File: src/rtl/nn_seq_pkg.sv
// nn_seq_pkg: state type and sizing helpers for layer_sequencer.
// Defining SEQ_BIAS_EN adds the BIAS state.
package nn_seq_pkg;
  typedef enum logic [2:0] {
    S_IDLE,
    S_CLEAR,
    S_ACCUM,
`ifdef SEQ_BIAS_EN
    S_BIAS,
`endif
    S_WRITE,
    S_DONE
  } seq_state_t;
  function automatic int clog2c(input int n);
    return n > 1 ? $clog2(n) : 1;
  endfunction
  // Bias words sit directly after the N_IN*N_OUT weight block
  function automatic int bias_base(input int n_in, input int n_out);
    return n_in * n_out;
  endfunction
endpackage

File: src/rtl/wrap_counter.sv
// wrap_counter: modulo-MOD counter with enable, sync clear, async clr and terminal-count flag.
module wrap_counter #(
  parameter int MOD = 4,
  parameter int W = 2
) (
  input  logic         clk,
  input  logic         clr,
  input  logic         sclr,
  input  logic         en,
  output logic [W-1:0] cnt,
  output logic         tc
);
  assign tc = cnt == W'(MOD - 1);
  always_ff @(posedge clk or posedge clr)
    if (clr) cnt <= '0;
    else if (sclr) cnt <= '0;
    else if (en) cnt <= tc ? '0 : cnt + 1'b1;
endmodule

File: src/rtl/layer_sequencer.sv
// layer_sequencer: time-shares one MAC across all neurons of a fully connected layer.
// Defining SEQ_BIAS_EN adds a per-neuron bias accumulate step.
module layer_sequencer
  import nn_seq_pkg::*;
#(
  parameter int N_IN  = 4,
  parameter int N_OUT = 3,
  parameter int XW    = clog2c(N_IN),
  parameter int OW    = clog2c(N_OUT),
  parameter int WAW   = clog2c(N_IN * N_OUT + N_OUT)
) (
  input  logic           clk,
  input  logic           clr,
  input  logic           start,
  input  logic           abort,
  input  logic           in_valid,
  output logic           busy,
  output logic           done,
  output logic [XW-1:0]  x_idx,
  output logic [WAW-1:0] w_addr,
  output logic           mac_clr,
  output logic           mac_en,
  output logic           bias_en,
  output logic           out_we,
  output logic [OW-1:0]  out_idx
);
  seq_state_t state;
  logic [XW-1:0] i;
  logic [OW-1:0] j;
  logic i_tc, j_tc, kill;
  logic [WAW-1:0] acc_addr;
  assign kill = abort && state != S_IDLE;
  wrap_counter #(.MOD(N_IN), .W(XW)) u_i (
    .clk(clk), .clr(clr), .sclr(kill), .en(state == S_ACCUM && in_valid), .cnt(i), .tc(i_tc)
  );
  wrap_counter #(.MOD(N_OUT), .W(OW)) u_j (
    .clk(clk), .clr(clr), .sclr(kill), .en(state == S_WRITE), .cnt(j), .tc(j_tc)
  );
  always_ff @(posedge clk or posedge clr)
    if (clr) state <= S_IDLE;
    else if (kill) state <= S_IDLE;
    else
      case (state)
        S_IDLE:  if (start) state <= S_CLEAR;
        S_CLEAR: state <= S_ACCUM;
`ifdef SEQ_BIAS_EN
        S_ACCUM: if (in_valid && i_tc) state <= S_BIAS;
        S_BIAS:  if (in_valid) state <= S_WRITE;
`else
        S_ACCUM: if (in_valid && i_tc) state <= S_WRITE;
`endif
        S_WRITE: state <= j_tc ? S_DONE : S_CLEAR;
        S_DONE:  state <= S_IDLE;
        default: state <= S_IDLE;
      endcase
  assign acc_addr = WAW'(int'(j) * N_IN + int'(i));
  assign busy     = state != S_IDLE;
  assign done     = state == S_DONE;
  assign mac_clr  = state == S_CLEAR;
  assign mac_en   = state == S_ACCUM && in_valid;
  assign out_we   = state == S_WRITE;
  assign out_idx  = j;
  assign x_idx    = i;
`ifdef SEQ_BIAS_EN
  assign bias_en  = state == S_BIAS && in_valid;
  assign w_addr   = state == S_BIAS ? WAW'(bias_base(N_IN, N_OUT) + int'(j)) : acc_addr;
`else
  assign bias_en  = 1'b0;
  assign w_addr   = acc_addr;
`endif
endmodule

File: config.mk
export PLATFORM = asap7
export DESIGN_NAME = layer_sequencer
export DESIGN_NICKNAME = d
export VERILOG_FILES = /design/src/rtl/nn_seq_pkg.sv /design/src/rtl/wrap_counter.sv /design/src/rtl/layer_sequencer.sv
export SDC_FILE = /design/constraint.sdc
export NUM_CORES = 1
export LEC_CHECK = 0
export BUFFER_PORTS_ARGS = -buffer_cell BUFx2_ASAP7_75t_R
export CORE_MARGIN = 1
export CORE_UTILIZATION = 44
export CORNER = TC
export CTS_BUF_LIST = BUFx16f_ASAP7_75t_R
export DETAILED_ROUTE_END_ITERATION = 10
export GPL_TIMING_DRIVEN = 1
export PLACE_DENSITY = 0.74
export SYNTH_ARGS = -nofsm -noshare
export SYNTH_HDL_FRONTEND = slang
export SYNTH_HIERARCHICAL = 1
export SYNTH_MINIMUM_KEEP_SIZE = 0
export SYNTH_SLANG_ARGS = --single-unit
File: constraint.sdc
# times in ps, capacitances in fF
create_clock -name clk -period 180 [get_ports clk]
set_input_delay 18 -clock clk [delete_from_list [all_inputs] [get_ports clk]]
set_output_delay 18 -clock clk [all_outputs]
set_load 1 [all_outputs]
==> flow_summary.ini, run 1 <==
[synth]
synthAdderAreaFrac_pct = 0
synth_top_area_cell = DFFASRHQNx1
ys_warn_count = 34
syn_area_um2 = 7.12
synth-simple-area-share_pct = 29.9
synth_area_leaders = DFFASRHQNx1 37%, AND3x1 6.1%, BUFx2 5.1%
ys_types = 24
synth.yosys.seq_area_share_pct = 37.3
synth-compound-area-share_pct = 10.2
ys_ff_latch = 7
synth_top_area_share_pct = 37.3
synth-xor-area-share_pct = 2.25
syn_inst = 60
avgSynthCellArea_um2 = 0.119
synth_comb_area_leader = simple AND/OR/NAND/NOR gates

[route]
wl_per_cell_um = 1.31
drc_errors = 0
vias = 652
wl_m4_um = 13
drt-initial-drc-count = 0
ant_nets = 0
wirelength_um = 164
viasPerCell = 5.22
first_pass_iters = 1
wl_m2_um = 49
wl_m3_um = 87

[power_and_ir_drop]
clkPwrFrac_pct = 33.3
p_int_mw = 0.300
seqPwrFrac_pct = 14.9
p_leak_nw = 12.7
swShare_pct = 30.8
power.density_mw_per_mm2 = 35700
switching_power_mw = 0.133
combPwrFrac_pct = 51.8
vdd_drop_max_v = 0.0113

[floorplanning]
dieArea_um2 = 36.3
die_width_um = 6.02
die_h_um = 6.02
coreArea_um2 = 14.9
rows = 14
io_pins = 19
initial_utilization_pct = 47.7

[status]
violations = setup timing
status = finished with violations

[critical_path]
critPathCaptureType = primary output
cp.required_ps = 162
cp_slowest_stage_delay_ps = 72
crit_type = reg -> out
arrival_ps = 196
critPathMaxFanout = 3
crit_chain = INVx4, BUFx6f, AND3x4, BUFx6f, BUFx6f
cp-start-kind = flop
cpMostUsedCell = BUFx6f
critPathSlowestCell = DFFASRHQNx1

[clock_network]
clk_pin_slew_ps = 7
cts_tree = built
insertion_delay_ps = 34
clock-sinks = 7
cts_buffer_depth = 2
cts_buffers = 3
htreeDepth = 1
cts_root_buf = BUFx16f

[final_layout]
syn2layout_area_growth_pct = 70.3
final_common_cell = BUFx3
final_cells = 125
final_cell_mix = 16 x BUFx3, 13 x BUFx2, 9 x INVx1
antenna_cells = 0
layout-drive-gt1-share_pct = 57.7
nNetsFinal = 103

[place]
dp_slack_ps = -25.3
gp_congestion = 0.492
hpwl_um = 121
place_inst = 114
portBuffers = 17

[sta]
max-slew-margin-rel_pct = 84.7
max_freq_mhz = 4670
tightest_slew_ps = 48.8
finalSetupViolCount = 12
setup_ws_ps = -33.9
fin_skew_ps = 0.963
period_minus_slack_ps = 214
rsz0062_at_grt = yes
final_hold_viol_count = 0
fin_crit_sh_pct = 119
slew_viol_final = 0

[hold_path]
hp-class = in -> async

[global_routing]
grtUsageTotal_pct = 6.12
grt_pass1_vias = 633
overflow = 0
grt_max_degree = 9
grt_pass1_wl_um = 263

[flow_run]
cap_viol_max_count = 0
## layer usage
metal,vias to the layer above,track usage [%],part of all wire [%]
M2,341,9.54,30
M5,0,3.72,7.9
M6,0,0,0
M3,50,13.8,53
M4,16,2.65,7.9
M1,245,-,-
M7,-,0,0
## flip-flops by register name, summed over array words and instances, names as in the netlist
name     count
state        3
u_i/cnt      2
u_j/cnt      2
## final timing paths
path / start / to / slack (ps) / depth (start not counted)
min in group clk: abort / state[2] / 14 / 3
max reg2reg: state[1] / u_j/cnt[0] / -33 / 6
max in group asynchronous: clr / state[1] / 157 / 3
min: clr / u_j/cnt[0] / 5 / 3
min reg2reg: state[2] / state[0] / 86 / 2
max: state[1] / out_we / -34 / 5
## stage by stage
stage	utilization [%]	cell area (um^2)	power, mW	hold slack (ps)	setup TNS (ps)
after floorplan	-	7.44	0.182	1.96	-98.6
after global placement	68.1	10.1	0.249	22.8	-115
after global routing	81.3	12.1	0.444	5.70	-353
after CTS	80.0	11.9	0.421	4.23	-308
after detailed placement	68.1	10.1	0.251	23.7	-122
final	81.3	12.1	0.433	4.75	-315
## cell usage after synthesis, drive strengths merged
master / number
AO21: 2
INV: 13
OR3: 2
OAI21: 2
NAND3: 1
AND3: 6
OR2: 1
AOI21: 1
TIEHI: 3
DFFASRHQN: 7
TIELO: 1
NAND2: 1
XOR2: 1
NOR2: 3
AND2: 3
OA21: 2
OR4: 1
BUF: 7
AND4: 3
## critical path, delay by kind of cell (launching register included)
family	cells	cell delay, ps
DFF	1	72
and+or+nand+nor	1	27
buffers and inverters	4	62
## layout make-up
class,count,area (um^2)
Clock buffer,3,0.962
Clock inverter,1,0.0437
Fill cell,67,2.78
Inverter,13,0.671
Multi-Input combinational cell,29,3.25
Sequential cell,7,2.65
Tap cell,28,0.816
Tie cell,8,0.350
Timing Repair Buffer,36,3.37
## cells by family (layout without fill, tap and decap cells)
group / after synthesis / after routing
DFF: 7 / 7
AOI/OAI and AO/OA: 7 / 7
xor gates and xnor gates: 1 / 1
buffers and inverters: 20 / 53
and+or+nand+nor: 21 / 21
other: 4 / 8
## power by group through the flow
stage	sequential [mW]	combinational [mW]	clock, mW
6_report	0.0647	0.224	0.144
3_3_place_gp	0.0671	0.181	0
2_1_floorplan	0.0714	0.111	0
3_5_place_dp	0.0674	0.184	0
4_1_cts	0.0665	0.211	0.144
5_1_grt	0.0652	0.232	0.147
## repair_timing
action,4_1_cts,5_1_grt
hold buffers,1,0
setup endpoints to repair,12,12
endpoints found under the hold margin,7,0
gates resized for setup,11,1
setup buffers,4,2
pin swaps,7,2
No activity file was read; power rests on OpenSTA's default activity.
==> run 2: changes to the inputs <==
--- a/config.mk
+++ b/config.mk
@@ -12,6 +12,7 @@
 export CTS_BUF_LIST = BUFx16f_ASAP7_75t_R
 export DETAILED_ROUTE_END_ITERATION = 10
 export GPL_TIMING_DRIVEN = 1
+export MAX_ROUTING_LAYER = M5
 export PLACE_DENSITY = 0.74
 export SYNTH_ARGS = -nofsm -noshare
 export SYNTH_HDL_FRONTEND = slang
==> run 2 against run 1 <==
Against the previous run: the flow still finishes with violations (setup timing); critical endpoint unchanged; final cell count unchanged; combinational power shrank 2%; hold slack improved by 0.50 ps; largest power group unchanged; global-route usage grew 2.0 points; largest cell class unchanged; clock-buffer cell count stayed put; clock power is essentially flat.
==> flow_summary.ini, run 2 (same netlist as run 1, synthesis figures left out) <==
[floorplanning]
rows = 14
initial_utilization_pct = 47.7
die_width_um = 6.02
coreArea_um2 = 14.9
io_pins = 19
dieArea_um2 = 36.3
die_h_um = 6.02

[route]
first_pass_iters = 2
viasPerCell = 5.02
wl_m4_um = 9
vias = 628
wl_per_cell_um = 1.28
wl_m2_um = 51
drc_errors = 0
wirelength_um = 160
wl_m3_um = 87
ant_nets = 0
drt-initial-drc-count = 6

[clock_network]
cts_buffers = 3
insertion_delay_ps = 34
clk_pin_slew_ps = 7
htreeDepth = 1
cts_tree = built
cts_buffer_depth = 2
cts_root_buf = BUFx16f
clock-sinks = 7

[critical_path]
crit_type = reg -> out
cp-start-kind = flop
r2r_slack_ps = -34
rr_endpoint = u_j/cnt[0]
cp.required_ps = 162
critPathCaptureType = primary output
critPathMaxFanout = 3
crit_start = state[1]
arrival_ps = 196
rr_startpoint = state[1]
cp-endpoint = out_we
r2r_cells = 6

[sta]
slew_viol_final = 0
finalSetupViolCount = 12
period_minus_slack_ps = 214
fin_skew_ps = 0.688
tightest_slew_ps = 48.9
final_hold_viol_count = 0
rsz0062_at_grt = yes
fin_crit_sh_pct = 119
max_freq_mhz = 4670
max-slew-margin-rel_pct = 84.7
timing.setup.tns_ps = -344
setup_ws_ps = -34.2

[final_layout]
largest_reg_flops = 3
top_regs = state (3), u_i/cnt (2), u_j/cnt (2)
final_cell_mix = 15 x BUFx3, 14 x BUFx2, 9 x INVx1
regMostFlops = state
syn2layout_area_growth_pct = 70.1
layout-drive-gt1-share_pct = 57.7
antenna_cells = 0
final_cells = 125
nNetsFinal = 103
nFillCells = 69
final_common_cell = BUFx3

[place]
portBuffers = 17
hpwl_um = 116
place_inst = 114
gp_congestion = 0.537

[power_and_ir_drop]
p_leak_nw = 12.7
vdd_drop_max_v = 0.00885
power.density_mw_per_mm2 = 35500

[global_routing]
grt_pass1_vias = 655
overflow = 0
grt_pass1_wl_um = 271
grtUsageTotal_pct = 8.08
grt_max_degree = 9

[hold_path]
hp-class = in -> async

[status]
violations = setup timing
status = finished with violations

[flow_run]
cap_viol_max_count = 0
==> run 2: changes by cell type in the layout (fill, tap and decap cells not counted) <==
| cell | change |
|---|---|
| BUFx2 | +1 |
| BUFx3 | -1 |
==> run 2: cell type report <==
cell class / instances / area (um^2) / area share (%)
Clock buffer: 3 / 0.962 / 7.95
Timing Repair Buffer: 36 / 3.35 / 27.7
Clock inverter: 1 / 0.0437 / 0.361
Sequential cell: 7 / 2.65 / 21.9
Inverter: 13 / 0.671 / 5.54
Multi-Input combinational cell: 29 / 3.25 / 26.9
Tie cell: 8 / 0.350 / 2.89
Tap cell: 28 / 0.816 / 6.75
==> run 2: report_power, final <==
group          switching, mW  internal, mW  leakage [nW]
Sequential            0.0131        0.0536          1.05
Clock                 0.0284         0.116          1.56
Combinational         0.0902         0.129          10.0
Total                  0.132         0.298          12.7
==> run 2: routing by layer <==
metal / track usage (%) / share of wire [%] / vias to the layer above
M1: - / - / 244
M2: 10.5 / 32 / 338
M3: 13.2 / 54 / 28
M4: 2.90 / 5.6 / 18
M5: 3.72 / 8.1 / 0
M6: - / 0 / 0
M7: - / 0 / -
==> run 2: what timing repair did <==
action / CTS / global route
endpoints found under the setup margin: 12 / 12
hold buffers: 1 / 0
endpoints found under the hold margin: 7 / 0
pin swaps: 6 / 1
resized for setup: 11 / 0
setup buffers: 6 / 0
==> run 2: worst min-delay path by stage <==
| stage | start | to | slack [ps] |
|---|---|---|---|
| after floorplan | clr | u_i/cnt[0] | 2 |
| after global placement | clr | u_i/cnt[1] | 23 |
| after detailed placement | clr | u_i/cnt[1] | 24 |
| after CTS | clr | u_i/cnt[1] | 4 |
| after global routing | clr | u_j/cnt[0] | 6 |
| final | clr | u_i/cnt[1] | 5 |
==> run 2: per-stage QoR <==
step                      utilization [%]  area, um^2  power, mW  hold slack (ps)  worst slack, ps
after floorplan                         -        7.44      0.182             1.96            -26.9
after global placement               68.1        10.1      0.249             22.8            -24.9
after detailed placement             68.1        10.1      0.250             23.7            -25.6
after CTS                            81.2        12.1      0.428             4.49            -33.5
after global routing                 81.2        12.1      0.443             6.16            -38.0
final                                81.2        12.1      0.430             5.26            -34.2
==> run 2: critical path: stages, from the launching register on <==
cell and delay, ps:
DFFASRHQNx1 72, INVx4 14, BUFx6f 17, AND3x4 27, BUFx6f 17, BUFx6f 14
==> run 3: changes to the inputs <==
--- a/config.mk
+++ b/config.mk
@@ -5,9 +5,10 @@
 export SDC_FILE = /design/constraint.sdc
 export NUM_CORES = 1
 export LEC_CHECK = 0
+export ABC_AREA = 1
 export BUFFER_PORTS_ARGS = -buffer_cell BUFx2_ASAP7_75t_R
 export CORE_MARGIN = 1
-export CORE_UTILIZATION = 44
+export CORE_UTILIZATION = 45
 export CORNER = TC
 export CTS_BUF_LIST = BUFx16f_ASAP7_75t_R
 export DETAILED_ROUTE_END_ITERATION = 10
==> run 3 against run 2 <==
Against the previous run: non-clock buffer count grew 6; die area grew 8.2%; total power grew 27%; fmax shrank 0.81%; hold slack lost 2.4 ps; sequential power grew 17%; the flow still finishes with violations (setup timing); via count grew 7.3%; combinational power grew 49%; global-route usage grew 0.71 points.
==> flow_summary.ini, run 3 <==
[synth]
synthArstFlopShare_pct = 100
avgSynthCellArea_um2 = 0.126
synth.most_common_cell = INVx1
ys_types = 20
synth_top_area_share_pct = 32.4
synth.yosys.seq_area_share_pct = 32.4
ys_ff_latch = 7
ys_warn_count = 34
ys_top_cells_by_count = 11 x INVx1, 7 x DFFASRHQNx1, 6 x NAND2x1, 6 x OAI21x1, 5 x BUFx2
synth_area_leaders = DFFASRHQNx1 32%, OAI21x1 8.6%, AND3x4 7.5%
syn_inst = 65
syn_area_um2 = 8.18
synth_top_area_cell = DFFASRHQNx1
synth_top_flop_cell = DFFASRHQNx1

[final_layout]
regMostFlops = state
final_cells = 140
largest_reg_flops = 3
layout-drive-gt1-share_pct = 63.6
final_common_cell = BUFx3
top_regs = state (3), u_i/cnt (2), u_j/cnt (2)
final_cell_mix = 24 x BUFx3, 11 x BUFx2
nNetsFinal = 116
syn2layout_area_growth_pct = 72.7
antenna_cells = 0

[place]
hpwl_um = 125
dp_slack_ps = -19.1
place_inst = 122
gp_congestion = 0.520
portBuffers = 17

[clock_network]
cts_buffers = 3
clk_pin_slew_ps = 7
htreeDepth = 1
cts_buffer_depth = 2
clock-sinks = 7
insertion_delay_ps = 34
cts_root_buf = BUFx16f
cts_tree = built

[route]
vias = 674
ant_nets = 0
wl_per_cell_um = 1.36
drt-initial-drc-count = 1
drc_errors = 0
first_pass_iters = 2
viasPerCell = 4.81
wirelength_um = 191

[power_and_ir_drop]
seqPwrFrac_pct = 14.2
power.density_mw_per_mm2 = 38700
switching_power_mw = 0.196
vdd_drop_max_v = 0.0107
p_int_mw = 0.351
fin_total_pwr_mw = 0.547
combPwrFrac_pct = 59.6
p_leak_nw = 14.5
clkPwrFrac_pct = 26.2
swShare_pct = 35.9

[global_routing]
grt_use_m3_pct = 12.0
grtUsageTotal_pct = 8.80
overflow = 0
grt_pass1_wl_um = 296
m4_usage_pct = 3.82
grt_pass1_vias = 694
grt.busiest_layer = M2
m2_usage_pct = 13.2
grt_max_degree = 5

[floorplanning]
initial_utilization_pct = 47.9
dieArea_um2 = 39.2
io_pins = 19
coreArea_um2 = 17.1
die_width_um = 6.26
rows = 15
die_h_um = 6.26

[flow_run]
cap_viol_max_count = 0

[hold_path]
hp-class = in -> async

[sta]
fin_skew_ps = 0.807
rsz0062_at_grt = yes
tightest_slew_ps = 58.2
setup_ws_ps = -36.0
final_hold_viol_count = 0
finalSetupViolCount = 12
timing.setup.tns_ps = -299
slew_viol_final = 0
period_minus_slack_ps = 216
max_freq_mhz = 4630
max-slew-margin-rel_pct = 81.8
whs_ps = 2.82
fin_crit_sh_pct = 120

[critical_path]
rr_endpoint = u_i/cnt[0]
rr_startpoint = state[0]
arrival_ps = 198
critPathCaptureType = primary output
cp-start-kind = flop
crit_type = reg -> out
r2r_cells = 7
cp.required_ps = 162
r2r_slack_ps = -27
critPathMaxFanout = 3

[status]
violations = setup timing
status = finished with violations
==> run 3: cell types whose count changed after synthesis, sizes merged, moves of 3 or more <==
| cell | change |
|---|---|
| AND4 | -3 |
| INV | +3 |
| NAND2 | +9 |
| NOR2 | +3 |
| OAI21 | +4 |
==> run 3: worst max path at each step <==
stage	start	endpoint	slack [ps]	cells after the start
final	state[2]	done	-36	4
after global routing	state[2]	done	-41	4
after CTS	state[0]	mac_en	-31	5
after detailed placement	state[2]	u_i/cnt[0]	-19	5
after global placement	state[2]	u_i/cnt[0]	-14	5
after floorplan	state[2]	u_i/cnt[0]	-36	5
==> run 3: cell type report <==
cell class | instances | area (um^2)
clock buffer | 3 | 0.962
clock inverter | 1 | 0.0437
fill | 71 | 2.93
inverter | 16 | 0.977
multi-input combinational | 33 | 4.34
sequential | 7 | 2.65
tap | 30 | 0.875
tie | 8 | 0.350
timing repair buffer | 42 | 3.92
==> run 3: cells by family after synthesis <==
group / count (synthesis) / share of synthesized area [%]
AO/OA/AOI/OAI: 8 / 11.4
buffers and inverters: 21 / 15.3
AND/OR/NAND/NOR: 25 / 38.7
flip-flops: 7 / 32.4
other: 4 / 2.14
==> run 3: stage by stage <==
| step | utilization, % | cell area [um^2] |
|---|---|---|
| after floorplan | - | 8.50 |
| after global placement | 65.7 | 11.2 |
| after detailed placement | 65.7 | 11.2 |
| after CTS | 79.8 | 13.6 |
| after global routing | 82.8 | 14.1 |
| final | 82.8 | 14.1 |
==> run 3: worst max-delay path, stage by stage (launching register included) <==
cell and delay (ps):
DFFASRHQNx1 71, BUFx3 32, INVx2 10, AND3x1 28, BUFx3 21
==> run 3: layer usage <==
metal | part of all wire (%) | routed length, um | vias to the layer above
M6 | 0 | 0 | 0
M2 | 37 | 71 | 345
M5 | 6.8 | 13 | 0
M3 | 45 | 85 | 48
M7 | 0 | 0 | -
M1 | - | - | 265
M4 | 11 | 21 | 16
==> run 3: power by group through the flow <==
| stage | clock network (mW) | registers, mW | logic (mW) |
|---|---|---|---|
| final | 0.143 | 0.0778 | 0.326 |
| after global routing | 0.148 | 0.0789 | 0.338 |
| after CTS | 0.144 | 0.0775 | 0.299 |
| after detailed placement | 0 | 0.0808 | 0.241 |
| after global placement | 0 | 0.0801 | 0.238 |
| after floorplan | 0 | 0.0899 | 0.156 |
==> run 3: timing repair <==
action | in CTS | in global routing
endpoints found under the setup margin | 16 | 14
hold buffers | 1 | 0
pin swaps | 11 | 8
resized for setup | 15 | 4
setup buffers | 9 | 5
endpoints found under the hold margin | 7 | 0
